==> src/rtl/fetch_unit.sv <==
// Instruction fetch/decode stage feeding the nRisc controller: owns the PC,
// reads a synchronous instruction memory and presents one decoded instruction per issue window.
module fetch_unit #(
   parameter int              PC_W     = 8,
   parameter logic [PC_W-1:0] RESET_PC = '0
) (
   input  logic            clock,
   input  logic            reset_n,
   output logic [PC_W-1:0] imem_addr,
   input  logic [8:0]      imem_rdata,
   input  logic            stall,
   input  logic            jump,
   input  logic [PC_W-1:0] jump_target,
   output logic [2:0]      instruction,
   output logic [2:0]      reg_alpha,
   output logic [2:0]      reg_beta,
   output logic [7:0]      data,
   output logic            issue_valid
);

   localparam logic [2:0]      OP_LI  = 3'b011;
   localparam logic [PC_W-1:0] PC_ONE = PC_W'(1);

   typedef enum logic [2:0] {
      FETCH,
      DECODE,
      IMM_WAIT,
      IMM_CAP,
      ISSUE
   } state_t;

   state_t          state;
   state_t          next_state;
   logic [PC_W-1:0] pc;

   assign imem_addr = pc;

   always_ff @(posedge clock or negedge reset_n) begin
      if (!reset_n) begin
         state <= FETCH;
      end else begin
         state <= next_state;
      end
   end

   always_comb begin
      next_state = state;
      case (state)
         FETCH:    next_state = DECODE;
         DECODE:   next_state = (imem_rdata[8:6] == OP_LI) ? IMM_WAIT : ISSUE;
         IMM_WAIT: next_state = IMM_CAP;
         IMM_CAP:  next_state = ISSUE;
         ISSUE:    next_state = stall ? ISSUE : FETCH;
         default:  next_state = FETCH;
      endcase
   end

   always_comb begin
      issue_valid = (state == ISSUE);
   end

   // The LI immediate lives in the word after the opcode, so the PC is advanced
   // in DECODE to point the memory at it; the ISSUE increment then skips past it.
   always_ff @(posedge clock or negedge reset_n) begin
      if (!reset_n) begin
         pc          <= RESET_PC;
         instruction <= '0;
         reg_alpha   <= '0;
         reg_beta    <= '0;
         data        <= '0;
      end else begin
         case (state)
            DECODE: begin
               instruction <= imem_rdata[8:6];
               reg_alpha   <= imem_rdata[5:3];
               reg_beta    <= imem_rdata[2:0];
               if (imem_rdata[8:6] == OP_LI) begin
                  pc <= pc + PC_ONE;
               end else begin
                  data <= '0;
               end
            end
            IMM_CAP: begin
               data <= imem_rdata[7:0];
            end
            ISSUE: begin
               if (!stall) begin
                  pc <= jump ? jump_target : pc + PC_ONE;
               end
            end
            default: begin
            end
         endcase
      end
   end

endmodule

==> config.mk <==
export PLATFORM = ihp-sg13g2
export DESIGN_NAME = fetch_unit
export DESIGN_NICKNAME = d
export VERILOG_FILES = /design/src/rtl/fetch_unit.sv
export SDC_FILE = /design/constraint.sdc
export NUM_CORES = 1
export LEC_CHECK = 0
export ABC_AREA = 1
export BUFFER_PORTS_ARGS = -buffer_cell sg13g2_buf_2
export CAP_MARGIN = 10
export CORE_UTILIZATION = 25
export CTS_CLUSTER_SIZE = 6
export DETAILED_ROUTE_END_ITERATION = 12
export GPL_TIMING_DRIVEN = 0
export SLEW_MARGIN = 20
export SYNTH_ARGS = -nofsm -noshare
export SYNTH_HDL_FRONTEND = slang
export SYNTH_SLANG_ARGS = --single-unit
export TNS_END_PERCENT = 20
==> constraint.sdc <==
create_clock -name clock -period 0.8 [get_ports clock]
set_input_delay 0.16 -clock clock [delete_from_list [all_inputs] [get_ports clock]]
set_output_delay 0.16 -clock clock [all_outputs]
set_load 0.03 [all_outputs]
# After elaboration in Yosys (flattened, before gate mapping)
# Cells that the tools add are included.
# word_totals
in_bits	21
register_bits	28
elab_cells	29
out_inout_bits	26
# classes
n_mux	9
n_reduce_logical	5
eq_ne	8
n_addsub	1
# ops
operator	count
2-to-1 mux 8 bit	4
one-hot mux 8 bit (2 select lines)	2
one-hot mux 3 bit (5 select lines)	1
== test 3 x 2 -> 1 bit, second input constant	3
adder 8 x 1 -> 8 bit, second input constant	1
2-to-1 mux 3 bit	2
!= test 2 bit, second input constant	3
nonzero test 2 bit	2
== test 3 x 1 -> 1 bit, second input constant	1
== test 3 bit, second input constant	1
zero test 3 bit	1
AND reduction 3 bit	1
AND reduction 2 bit	1

# Logic depth before layout (Yosys ltp)
# Gate-level depths: netlist of run 1.
# logic_depth
depth_word	4
depth_mapped	9
depth_no_buf	9

# Least setup slack after synthesis of run 1
# No wires, ideal clock.
# synth_timing
kind	flip-flop to flip-flop
start	register state[1]
end	register pc[6] (netlist: imem_addr[6])
slack_ps	-187
setup_time_ps	118
synth_period_minus_slack_ps	987
t_arrival_ps	869
required_time_ps	682
n_path_buf	0
stages_incl_launch_ff	10
path_cell_list	dfrbpq_1 -> inv_4 -> nand3_1 -> inv_1 -> nand2_1 -> nand2_2 -> inv_4 -> nor2_1 -> nand2_1 -> nand2_1
# synth_via
elab_chain_cells	3
word_cells_on_any_way	7
cone_classes	eq/ne: 4; mux: 1; reduce/logical: 2
# synth_lines
element	line	rtl
start: declaration	32	state_t state;
start signal: assignment	42	state <= next_state;
== test 3 bit *	--	
via issue_valid	18	output logic issue_valid
!= test 2 bit (no source line) / nonzero test 2 bit (equally long branches)	--	
AND reduction 3 bit (no source line)	--	
end signal: assignment	78	pc <= pc + PC_ONE;
end signal: assignment	88	pc <= jump ? jump_target : pc + PC_ONE;
end: declaration	34	logic [PC_W-1:0] pc;
# Mark *: on every way through the listed nets, which the timed path passes. The rest lies on a longest branch.
# A chain may end at the register's enable or synchronous reset.

# Worst setup path after layout of run 1
# layout_timing
start	register state[0]
end	register instruction[1]
# layout_via
elab_chain_cells	1
# layout_lines
element	line	rtl
== test 3 x 1 -> 1 bit	72	case (state)
end signal: assignment	74	instruction <= imem_rdata[8:6];
end: declaration	14	output logic [2:0] instruction,
# No other way between the ends.

==> impl_summary.md, run 1 <==
Synth
Each instance of the synthesized netlist takes up on average ~16 sq um. The number of different library cells used by synthesis comes to 20. In this run the cell area of the synthesized design comes to between 0.002 and 0.0025 sq mm. The predominant post-synthesis flop cell is dfrbpq_1. The number of synthesized register bits is 28. The sequential share of the synthesized area is between 50% and 60%. The post-synth net total is 170. After technology mapping, the gate count stands at around 150.

For this run, the number of Yosys warnings is 1.

Status
The flow ran to the end, but the final reports show violations. The checks that failed: setup timing.

Clock tree
The H-tree was split into 2 levels. The later pin in the worst-skew pair is clocked with a latency of around 200 ps. The CTS tree is done. After clock tree synthesis, the clock-pin slew on the worst setup and hold paths is roughly 50 ps. The clock sink count is 28.

The CTS root buffer is buf_4. The count of hold-fix buffers inserted at cts is 0. The maximum buffer depth of the clock tree is 2.

The total clock buffers created by CTS is 5.

Global route
The pin count of the biggest net entering global routing is 9. The total routing resource utilization after global routing is under 10%. The first global-routing pass estimated 8440 microns of wire. The via count of the first global-routing pass is 1247. Global routing finished with a remaining overflow of 0. The number of antenna violations at the first check in global routing is 0.

Critical path
The worst setup path is launched from a flip-flop. The classification of the worst setup path is reg -> reg. Along the worst path, the maximum fanout reaches 8. For the worst flop-to-flop path, the logic depth is 8.

Among all stages on the critical path, the largest delay is contributed by dfrbpq_1. The number of buffer and inverter instances along the worst setup path is 5. The signal on the critical path passes through inv_2, buf_1, nor2_2, nand2_2, buf_8, buf_16, buf_16, o21ai_1. In this run the number of cells on the critical path is 8. The arrival time reported for the critical path endpoint is 1030 ps. The worst setup path is captured at a flip-flop. The cell type with the highest occurrence count on the critical path is buf_16.

Data on the critical path is required at its endpoint by about 870 ps. The stage delay of the slowest cell on the critical path is around 200 ps. Among cell families on the critical path, the largest total delay comes from buffers and inverters.

Drt
The total wire length after detailed routing is 5400 microns. The average wire per cell in the routed design is 24.4 microns. The final antenna-violating net count is 0. The post-detailed-route via-to-cell ratio is roughly 5.2.

The number of detailed-route iterations in the first pass is 4. Detailed routing inserted a total of 1145 vias. The detailed router finished its first iteration with between 40 and 50 violations. After detailed routing, the number of remaining DRC violations is 0.

Job
The count of maximum capacitance violations is 0.

Finish
The library cells used most frequently in the layout, excluding fill and tap cells, are 45 x buf_2, 31 x nand2_1, 23 x o21ai_1, 23 x dfrbpq_1, 14 x inv_1. The library cell used most frequently in the layout, excluding fill and tap cells, is buf_2. After routing the design area is roughly 0.0033 sq mm.

For this run, the post-layout net count is about 240. The final core utilization is 35.9%. The post-route netlist has about two fifths of its cells at a drive strength greater than 1.

Compared with the post-synthesis result, the final layout area differs by 38.6%. 0 antenna diodes ended up in the layout. The final cell count without fillers is ~220.

Timing
After layout, the worst path uses 120% of the clock period. The tightest slew margin relative to the limit is between 80% and 90%. The max-slew violation count is 0.

The final worst-path setup slack is -159 ps. Clock skew on the completed layout was measured at approximately 3.7 ps. The transition time of the tightest slew-check pin is roughly 260 ps. Timing would allow up to 1.04 GHz. Setup repair after global routing could not meet its margin everywhere. The routed design could run at a clock period as short as 959 ps. The count of final setup violators is 26.

The final number of hold-violating endpoints is 0. The max-fanout violation count came to 0.

Placement
Counting tap cells, the placed design contains a total of 204 instances. The port buffer count is 46. Detailed placement ended at an HPWL of 4070 microns. The worst setup timing slack at the placement stage is -420 ps. The placed instances occupy a cell area of 0.00288 sq mm.

The final RePlAce weighted congestion is 0.490.

Floorplanning
The floorplan step set the die width to approximately 130 microns. The boundary pin count is 47. The site row count is 25.

The well tap count is 0. The floorplan step defined a die boundary enclosing ~0.018 sq mm. The height of the die is about 130 microns. The initial utilization of the core area, before any placement, comes to ~26%. The floorplan step defined a core boundary enclosing just over 0.009 sq mm.

Power and ir drop
IR analysis of the VDD net gives a maximum drop of ~0.014 V. Summed over all cells, the static leakage comes to approximately 380 nW. The sum of internal, switching and leakage power is ~5.9 mW.

In this run the power density over the cells is about 1800 mW/mm^2.

Min path
The path class of the tightest hold or removal check is in -> async.
## layer usage
metal   share of wire (%)  vias to the layer above  wire length [microns]  GRT usage (%)
Metal1                  -                      648                      -              -
Metal2                 50                      485                   2710           10.5
Metal3                 48                       12                   2610           7.35
Metal4                1.4                        0                     77              0
Metal5                  0                        -                      0              0
## report_power, final
group | internal, mW | switching [mW]
clock network | 0.274 | 0.309
registers | 2.66 | 0.227
logic | 1.08 | 1.34
## registers in the layout (all words and copies together) (netlist names)
| register | cells |
|---|---|
| imem_addr | 8 |
| reg_alpha | 3 |
| state | 3 |
| data | 8 |
| instruction | 3 |
| reg_beta | 3 |
## what timing repair did
action | in CTS | in global routing
setup endpoints to repair | 27 | 26
setup buffers | 7 | 2
pin swaps | 10 | 6
resized for setup | 32 | 2
## cells in the mapped netlist, types with 2 or more instances
| library cell | count | area share [%] |
|---|---|---|
| nand2_1 | 36 | 11 |
| inv_4 | 2 | 0.92 |
| nor2_1 | 8 | 2.4 |
| inv_1 | 17 | 3.9 |
| nor2b_1 | 3 | 1.1 |
| nand4_1 | 2 | 0.92 |
| a21oi_1 | 8 | 3.1 |
| o21ai_1 | 23 | 8.8 |
| nand2_2 | 3 | 1.4 |
| nand2b_1 | 6 | 2.3 |
| dfrbpq_1 | 28 | 58 |
| nand3_1 | 5 | 1.9 |
## cell type report
cell class | count | area [sq um]
fill | 634 | 5880
sequential | 28 | 1380
multi-input combinational | 99 | 893
timing repair buffer | 64 | 719
inverter | 20 | 131
clock buffer | 8 | 94.3
buffer | 2 | 68.9
## final timing paths
path / startpoint / to / slack (ps)
worst max-delay path: state[0] / instruction[1] / -160
worst min-delay path: reset_n / imem_addr[7] / 130
worst max register to register: state[0] / instruction[1] / -160
worst min register to register: state[2] / state[0] / 280
max in group asynchronous: reset_n / data[7] / 160
min in group clock: imem_rdata[8] / instruction[2] / 150
## worst reg2reg max path, stage delays in order, from the launching register on
cell and delay (ps):
dfrbpq_1 200, inv_2 30, buf_1 70, nor2_2 100
nand2_2 90, buf_8 110, buf_16 80, buf_16 70
o21ai_1 90
## logic make-up (layout without fill, tap and decap cells)
group	Yosys count	after routing	share of synthesized area, %
simple gates	66	66	22.7
flops	28	28	57.8
xor+xnor	1	1	0.612
compound gates	32	32	12.3
buf+inv	22	94	6.50
## per-stage QoR
stage	hold slack (ps)	setup TNS (ps)
final	134	-2600
after global routing	127	-4680
after CTS	131	-1770
after detailed placement	268	-7860
after global placement	262	-3580
after floorplan	251	-607
(Power assumes the default switching activity.)
==> run 2: changes to the inputs <==
SKIP_LAST_GASP = 1   (was default)
==> impl_summary.md, run 2 (same netlist as run 1, synthesis figures left out) <==
Finish
The final net count is 253 (+5.0%). The most common cell after layout, fill and taps aside is buf_2. The proportion of layout cells with a drive suffix above 1 is 39.9% (-0.36 points).

The top cell types in the final layout, fill and taps aside, are 47 x buf_2, 28 x nand2_1, 24 x buf_1, 23 x o21ai_1, 23 x dfrbpq_1. The number of diodes came to 0 (unchanged). The area growth from synthesis to layout is 43.2%.

Timing
The count of final setup violators came to 25 (-3.8%). The final-layout worst hold slack came to 135 ps (+0.582 ps). The total negative setup slack was -2890 ps (-292 ps). The transition time of the tightest slew-check pin is 254 ps (-6.41 ps).

The maximum operating frequency is 0.981 GHz (-5.9%). The max-fanout violation count is 0 (unchanged). The tightest slew margin relative to the limit came to 89.9% (+0.26 points).

The final worst-path setup slack came to -219 ps (-60.1 ps). Setup repair after global routing could not meet its margin everywhere. The max-slew violation count is 0 (unchanged). The final critical-path required period is 1020 ps (+60.1 ps).

The final number of hold-violating endpoints came to 0 (unchanged). The setup clock skew after layout came to 4.87 ps (+1.19 ps). The post-route clock period utilization is 127% (+7.5 points).

Clock tree
The clock latency on the worst-skew pair came to 200 ps (about the same). TritonCTS built the clock tree. In this run the clock root is driven by a buf_4. The clock sink count was 28 (unchanged). The maximum buffer depth of the clock tree was 2 (unchanged).

The total clock buffers created by CTS is 5 (unchanged). The H-tree depth was 2 (unchanged). The CTS clock-pin slew for the worst setup and hold paths is 50 ps (about the same).

Drt
The number of detailed-route iterations in the first pass is 4 (unchanged). The average wire per cell in the routed design is 24.0 microns (-1.9%). The initial DRC count was 49 (+6.5%). The post-detailed-route via-to-cell ratio is 5.18 (about the same).

The post-detailed-route DRC marker count is 0 (unchanged). The final antenna-violating net count came to 0 (unchanged). The detailed-route via count is 1208 (+5.5%).

The total wire length after detailed routing is 5590 microns (+3.4%).

Placement
The final RePlAce weighted congestion came to 0.490 (unchanged). The post-DP HPWL was 4070 microns (unchanged). The port buffer count is 46 (unchanged). The worst setup timing slack at the placement stage is -420 ps (unchanged).

Floorplanning
The site row count is 25 (unchanged). The die area is 0.0175 sq mm (unchanged). The total core area is 0.00916 sq mm (unchanged). The die span in x is 132 microns (unchanged).

The well tap count is 0 (unchanged). The height of the die is 132 microns (unchanged). The effective utilization at floorplan is 25.9% (unchanged). The boundary pin count is 47 (unchanged).

Status
The checks that failed: setup timing. The flow ran to the end, but the final reports show violations.

Critical path
The number of buffer and inverter instances along the worst setup path is 4 (-1). The cell type with the highest occurrence count on the critical path is nand2_1. The critical path data required time came to 890 ps (+20 ps). The arrival time reported for the critical path endpoint is 1110 ps (+80 ps). The stage delay of the slowest cell on the critical path is 200 ps (about the same). Among cell families on the critical path, the largest total delay comes from simple AND/OR/NAND/NOR gates.

The biggest fanout along the worst timing path is 8 (unchanged). The critical path is of the reg -> reg type. The signal on the critical path passes through inv_4, buf_1, nand4_1, nand2b_2, nand2_2, buf_8, inv_8, nor2_2, nand2_1, nand2_1. The cell with the largest stage delay on the worst path is dfrbpq_2.

The startpoint type of the worst setup path is a flip-flop. STA classifies the critical path endpoint as a flip-flop.

Global route
The pin count of the biggest net entering global routing is 9 (unchanged). The global-route wire length before repair is 8350 microns (-1.0%). The global-route congestion overflow total is 0 (unchanged).

The total routing resource utilization after global routing is 4.33% (-0.052 points). The number of antenna violations at the first check in global routing is 0 (unchanged). The via count of the first global-routing pass is 1249 (+0.16%).

Min path
The min-delay analysis places its worst path in the category in -> async.

Power and ir drop
The maximum resistive drop on vdd is 0.0119 V (-13%). The power per cell area came to 1770 mW/mm^2 (-1.0%). The leakage component of the power is 376 nW (-1.2%).

Job
The count of maximum capacitance violations is 0 (unchanged).
==> run 2: cell type report <==
type | instances | area [sq um]
clock buffer | 8 | 94.3
buffer | 2 | 68.9
multi-input combinational | 99 | 904
fill | 618 | 5770
inverter | 20 | 145
timing repair buffer | 76 | 802
sequential | 28 | 1380
==> run 2: where the power goes <==
group | switching [mW] | internal [mW] | total, mW
sequential | 0.227 | 2.66 | 2.89
clock | 0.314 | 0.274 | 0.588
combinational | 1.40 | 1.15 | 2.55
==> run 2: metrics by stage <==
stage | util (%) | std cells | instance area, sq um | power (mW)
global route | 37.0 | 233 | 3390 | 6.36
global placement | 30.7 | 195 | 2820 | 4.73
detailed placement | 31.4 | 204 | 2880 | 4.83
CTS | 34.3 | 219 | 3140 | 5.62
floorplan | - | 149 | 2400 | 4.10
finish | 37.0 | 233 | 3390 | 6.02
==> run 2: repair_timing <==
item | CTS | global route
setup buffers | 7 | 14
endpoints found under the setup margin | 27 | 27
gates cloned | 0 | 0
gates resized for setup | 19 | 20
hold buffers | 0 | 0
pin swaps | 7 | 9
==> run 2: layer usage <==
| layer | track usage [%] | routed length, microns |
|---|---|---|
| Metal2 | 10.3 | 2870 |
| Metal3 | 7.39 | 2680 |
| Metal4 | 0 | 35 |
| Metal5 | 0 | 0 |
==> run 2: worst register-to-register path, stage by stage, from the launching register on <==
cell,delay [ps]
dfrbpq_2,200
inv_4,30
buf_1,70
nand4_1,140
nand2b_2,170
nand2_2,60
buf_8,90
inv_8,30
nor2_2,50
nand2_1,40
nand2_1,30
==> run 2: path summary, 6_finish.rpt <==
| kind | start | endpoint | slack [ps] | cells past startpoint |
|---|---|---|---|---|
| max reg2reg | state[1] | imem_addr[6] | -220 | 10 |
| max | state[1] | imem_addr[6] | -220 | 10 |
| min | reset_n | imem_addr[7] | 130 | 1 |
| min in group clock | imem_rdata[8] | instruction[2] | 150 | 3 |
| min reg2reg | state[2] | state[0] | 280 | 1 |
| max in group asynchronous | reset_n | data[7] | 150 | 3 |
==> run 3: changes to the inputs <==
ABC_AREA = 0   (was 1)
PLACE_DENSITY = 0.51   (was default)
==> impl_summary.md, run 3 <==
Status
The flow ran to the end, but the final reports show violations. The final reports fail on setup timing.

Timing
The count of final setup violators came to 26 (+4.0%). The final number of hold-violating endpoints is 0 (unchanged). The post-route clock period utilization is 120% (-7.0 points). The final critical-path required period is 963 ps (-56.1 ps). The maximum operating frequency is 1.04 GHz (+5.8%). The max-fanout violation count was 0 (unchanged). The final-layout worst hold slack came to 135 ps (+0.224 ps). The max-slew violation count is 0 (unchanged).

The final worst-path setup slack is -163 ps (+56.1 ps). The tightest slew margin relative to the limit is 90.1% (+0.26 points). Setup repair after global routing could not meet its margin everywhere. The transition time of the tightest slew-check pin is 247 ps (-6.43 ps). The setup clock skew after layout is 5.20 ps (+0.333 ps).

Placement
The total cell area at the placement stage is 0.00311 sq mm (+7.8%). The port buffer count is 46 (unchanged). The final RePlAce weighted congestion was 0.470 (-4.0%). The placed cell count is 208 (+2.0%). The post-DP HPWL is 4550 microns (+12%).

Floorplanning
The die span in x is 137 microns (+3.6%). The boundary pin count was 47 (unchanged). The height of the die is 137 microns (+3.6%). The total core area was 0.0100 sq mm (+9.1%). The site row count was 26 (+4.0%).

The die area was 0.0188 sq mm (+7.3%). The effective utilization at floorplan is 26.1% (+0.19 points). The well tap count came to 0 (unchanged).

Drt
The post-detailed-route via-to-cell ratio came to 5.61 (+8.3%). The total wire length after detailed routing is 5980 microns (+6.9%). The routed length on Metal2 is 3430 microns (+19%). The detailed-route via count is 1291 (+6.9%). The wire length on Metal3 was 2430 microns (-9.1%). The sum of Metal4 wire segment lengths after detailed routing came to 113 microns (+220%). The average wire per cell in the routed design is 26.0 microns (+8.3%). The number of detailed-route iterations in the first pass is 4 (unchanged). The post-detailed-route DRC marker count is 0 (unchanged). The initial DRC count is 102 (+110%).

The final antenna-violating net count is 0 (unchanged).

Synth
The biggest area contributor in the post-synthesis netlist is dfrbpq_1. Among all cell types in the netlist, the one instantiated most often is dfrbpq_1. The sequential share of the synthesized area is 52.6% (-5.2 points). Yosys attributes the largest share of cell area to dfrbpq_1 53%, mux2_1 7.0%, o21ai_1 5.9%. The area share of the largest cell type after synthesis is 52.6% (-5.2 points). The yosys synthesis warning count is 1 (unchanged). The predominant post-synthesis flop cell is dfrbpq_1. The number of instances in the synthesized netlist came to 153 (+2.7%).

The total standard cell area after synthesis was 0.00261 sq mm (+9.9%). The number of synthesized register bits is 28 (unchanged). The per-instance average area after synthesis is 17.0 sq um (+7.1%). Counting instances in the post-synthesis netlist gives the leading cell types as 28 x dfrbpq_1, 20 x nand2_1, 17 x o21ai_1, 13 x inv_1, 11 x a22oi_1.

The count of different cell masters after synthesis is 25 (+25%). The post-synth net total is 174 (+2.4%).

Job
The count of maximum capacitance violations was 0 (unchanged).

Finish
The total non-filler cell area in the finished layout is 0.00342 sq mm (+0.64%). The storage element area was 0.00138 sq mm (+0.26%). The area taken by multi-input logic gates came to 0.00110 sq mm (+21%). The final net count is 250 (-1.2%). The number of diodes is 0 (unchanged). The final cell count without fillers is 230 (-1.3%). Leaving out fill and tap cells, the most frequent cells in the layout are 52 x buf_2, 21 x dfrbpq_1, 20 x buf_1, 19 x nand2_1, 17 x o21ai_1. The number of filler cells placed in the layout is 686 (+11%). The final core utilization came to 34.2% (-2.9 points). The most common cell after layout, fill and taps aside is buf_2. Relative to the synthesized area, the layout overhead comes to 31.0%. The proportion of layout cells with a drive suffix above 1 came to 35.2% (-4.7 points).

Clock tree
The clock latency on the worst-skew pair came to 200 ps (about the same). The maximum buffer depth of the clock tree is 2 (unchanged). The clock sink count is 28 (unchanged). TritonCTS built the clock tree.

The CTS root buffer is buf_4. The total clock buffers created by CTS is 5 (unchanged). The H-tree depth came to 2 (unchanged).

The CTS clock-pin slew for the worst setup and hold paths came to 50 ps (about the same).

Power and ir drop
The leakage component of the power is 424 nW (+13%). The power per cell area is 1800 mW/mm^2 (+1.3%). The maximum resistive drop on vdd is 0.00784 V (-34%).

Global route
The pin count of the biggest net entering global routing is 9 (unchanged). The number of antenna violations at the first check in global routing came to 0 (unchanged). The via count of the first global-routing pass is 1377 (+10%). The total routing resource utilization after global routing is 4.38% (+0.044 points). The global-route congestion overflow total is 0 (unchanged). The global-route wire length before repair is 9220 microns (+10%).

Critical path
The category of the worst setup path capture point is a flip-flop. The top cell family by delay on the critical path is simple AND/OR/NAND/NOR gates. On the critical path, the stage with the largest delay is an instance of dfrbpq_2. The stage delay of the slowest cell on the critical path came to 220 ps (+20 ps). The number of buffer and inverter instances along the worst setup path was 2 (-2). The critical path data required time came to 870 ps (-20 ps). The classification of the worst setup path is reg -> reg. The startpoint type of the worst setup path is a flip-flop. The arrival time reported for the critical path endpoint came to 1030 ps (-80 ps). The biggest fanout along the worst timing path came to 6 (-2). The signal on the critical path passes through nor2b_2, buf_8, nand3b_1, buf_4, a21o_1, a22oi_1.

Min path
In this run the worst hold path is classified as in -> reg.
run 3: worst paths after layout:
check                                    from      endpoint  slack, ps  cells past startpoint
worst max register to register       state[0]  imem_addr[6]       -160                      6
worst min-delay path            imem_rdata[1]       data[1]        140                      3
min in group asynchronous             reset_n      state[2]        320                      2
worst max-delay path                 state[0]  imem_addr[6]       -160                      6
max in group asynchronous             reset_n       data[5]        160                      3
worst min register to register        data[2]       data[2]        280                      2
run 3: per-stage QoR:
stage | power (mW) | TNS, ps | setup WS, ps
3_3_place_gp | 5.17 | -4580 | -290
6_report | 6.14 | -2710 | -163
5_1_grt | 6.50 | -4350 | -228
2_1_floorplan | 4.42 | -956 | -97.8
3_5_place_dp | 5.24 | -8340 | -375
4_1_cts | 6.13 | -3510 | -188
run 3: power breakdown:
group	switching [mW]	internal, mW
Combinational	1.41	1.21
Sequential	0.271	2.67
Clock	0.306	0.274
Total	1.99	4.15
run 3: logic make-up after synthesis:
| kind of cell | count (synthesis) | synth area share, % |
|---|---|---|
| flip-flops | 28 | 52.6 |
| multiplexers | 10 | 6.96 |
| AO/OA/AOI/OAI | 35 | 13.5 |
| buffers and inverters | 22 | 5.78 |
| AND/OR/NAND/NOR | 58 | 21.2 |
run 3: worst min-delay path, delay by kind of cell:
kind / cells / cell delay [ps]
buf+inv: 1 / 60
simple gates: 2 / 80
run 3: what timing repair did:
item,in CTS,in global routing
gates resized for setup,16,8
setup buffers,11,3
setup endpoints to repair,27,29
pin swaps,2,1
hold buffers,0,0
gates cloned,0,0
run 3: routing by layer:
layer / track usage (%) / share of wire [%] / vias to the layer above
Metal1: - / - / 708
Metal3: 6.36 / 41 / 19
Metal5: 0 / 0 / -
Metal4: 0 / 1.9 / 0
Metal2: 11.9 / 57 / 564
run 3: cell type report:
type	count	share of cell area [%]
flip-flops and latches	28	40.5
plain buffers	9	3.08
inverters	13	2.07
repair buffers	69	19.5
clock buffers	8	2.76
multi-input cells	103	32.1
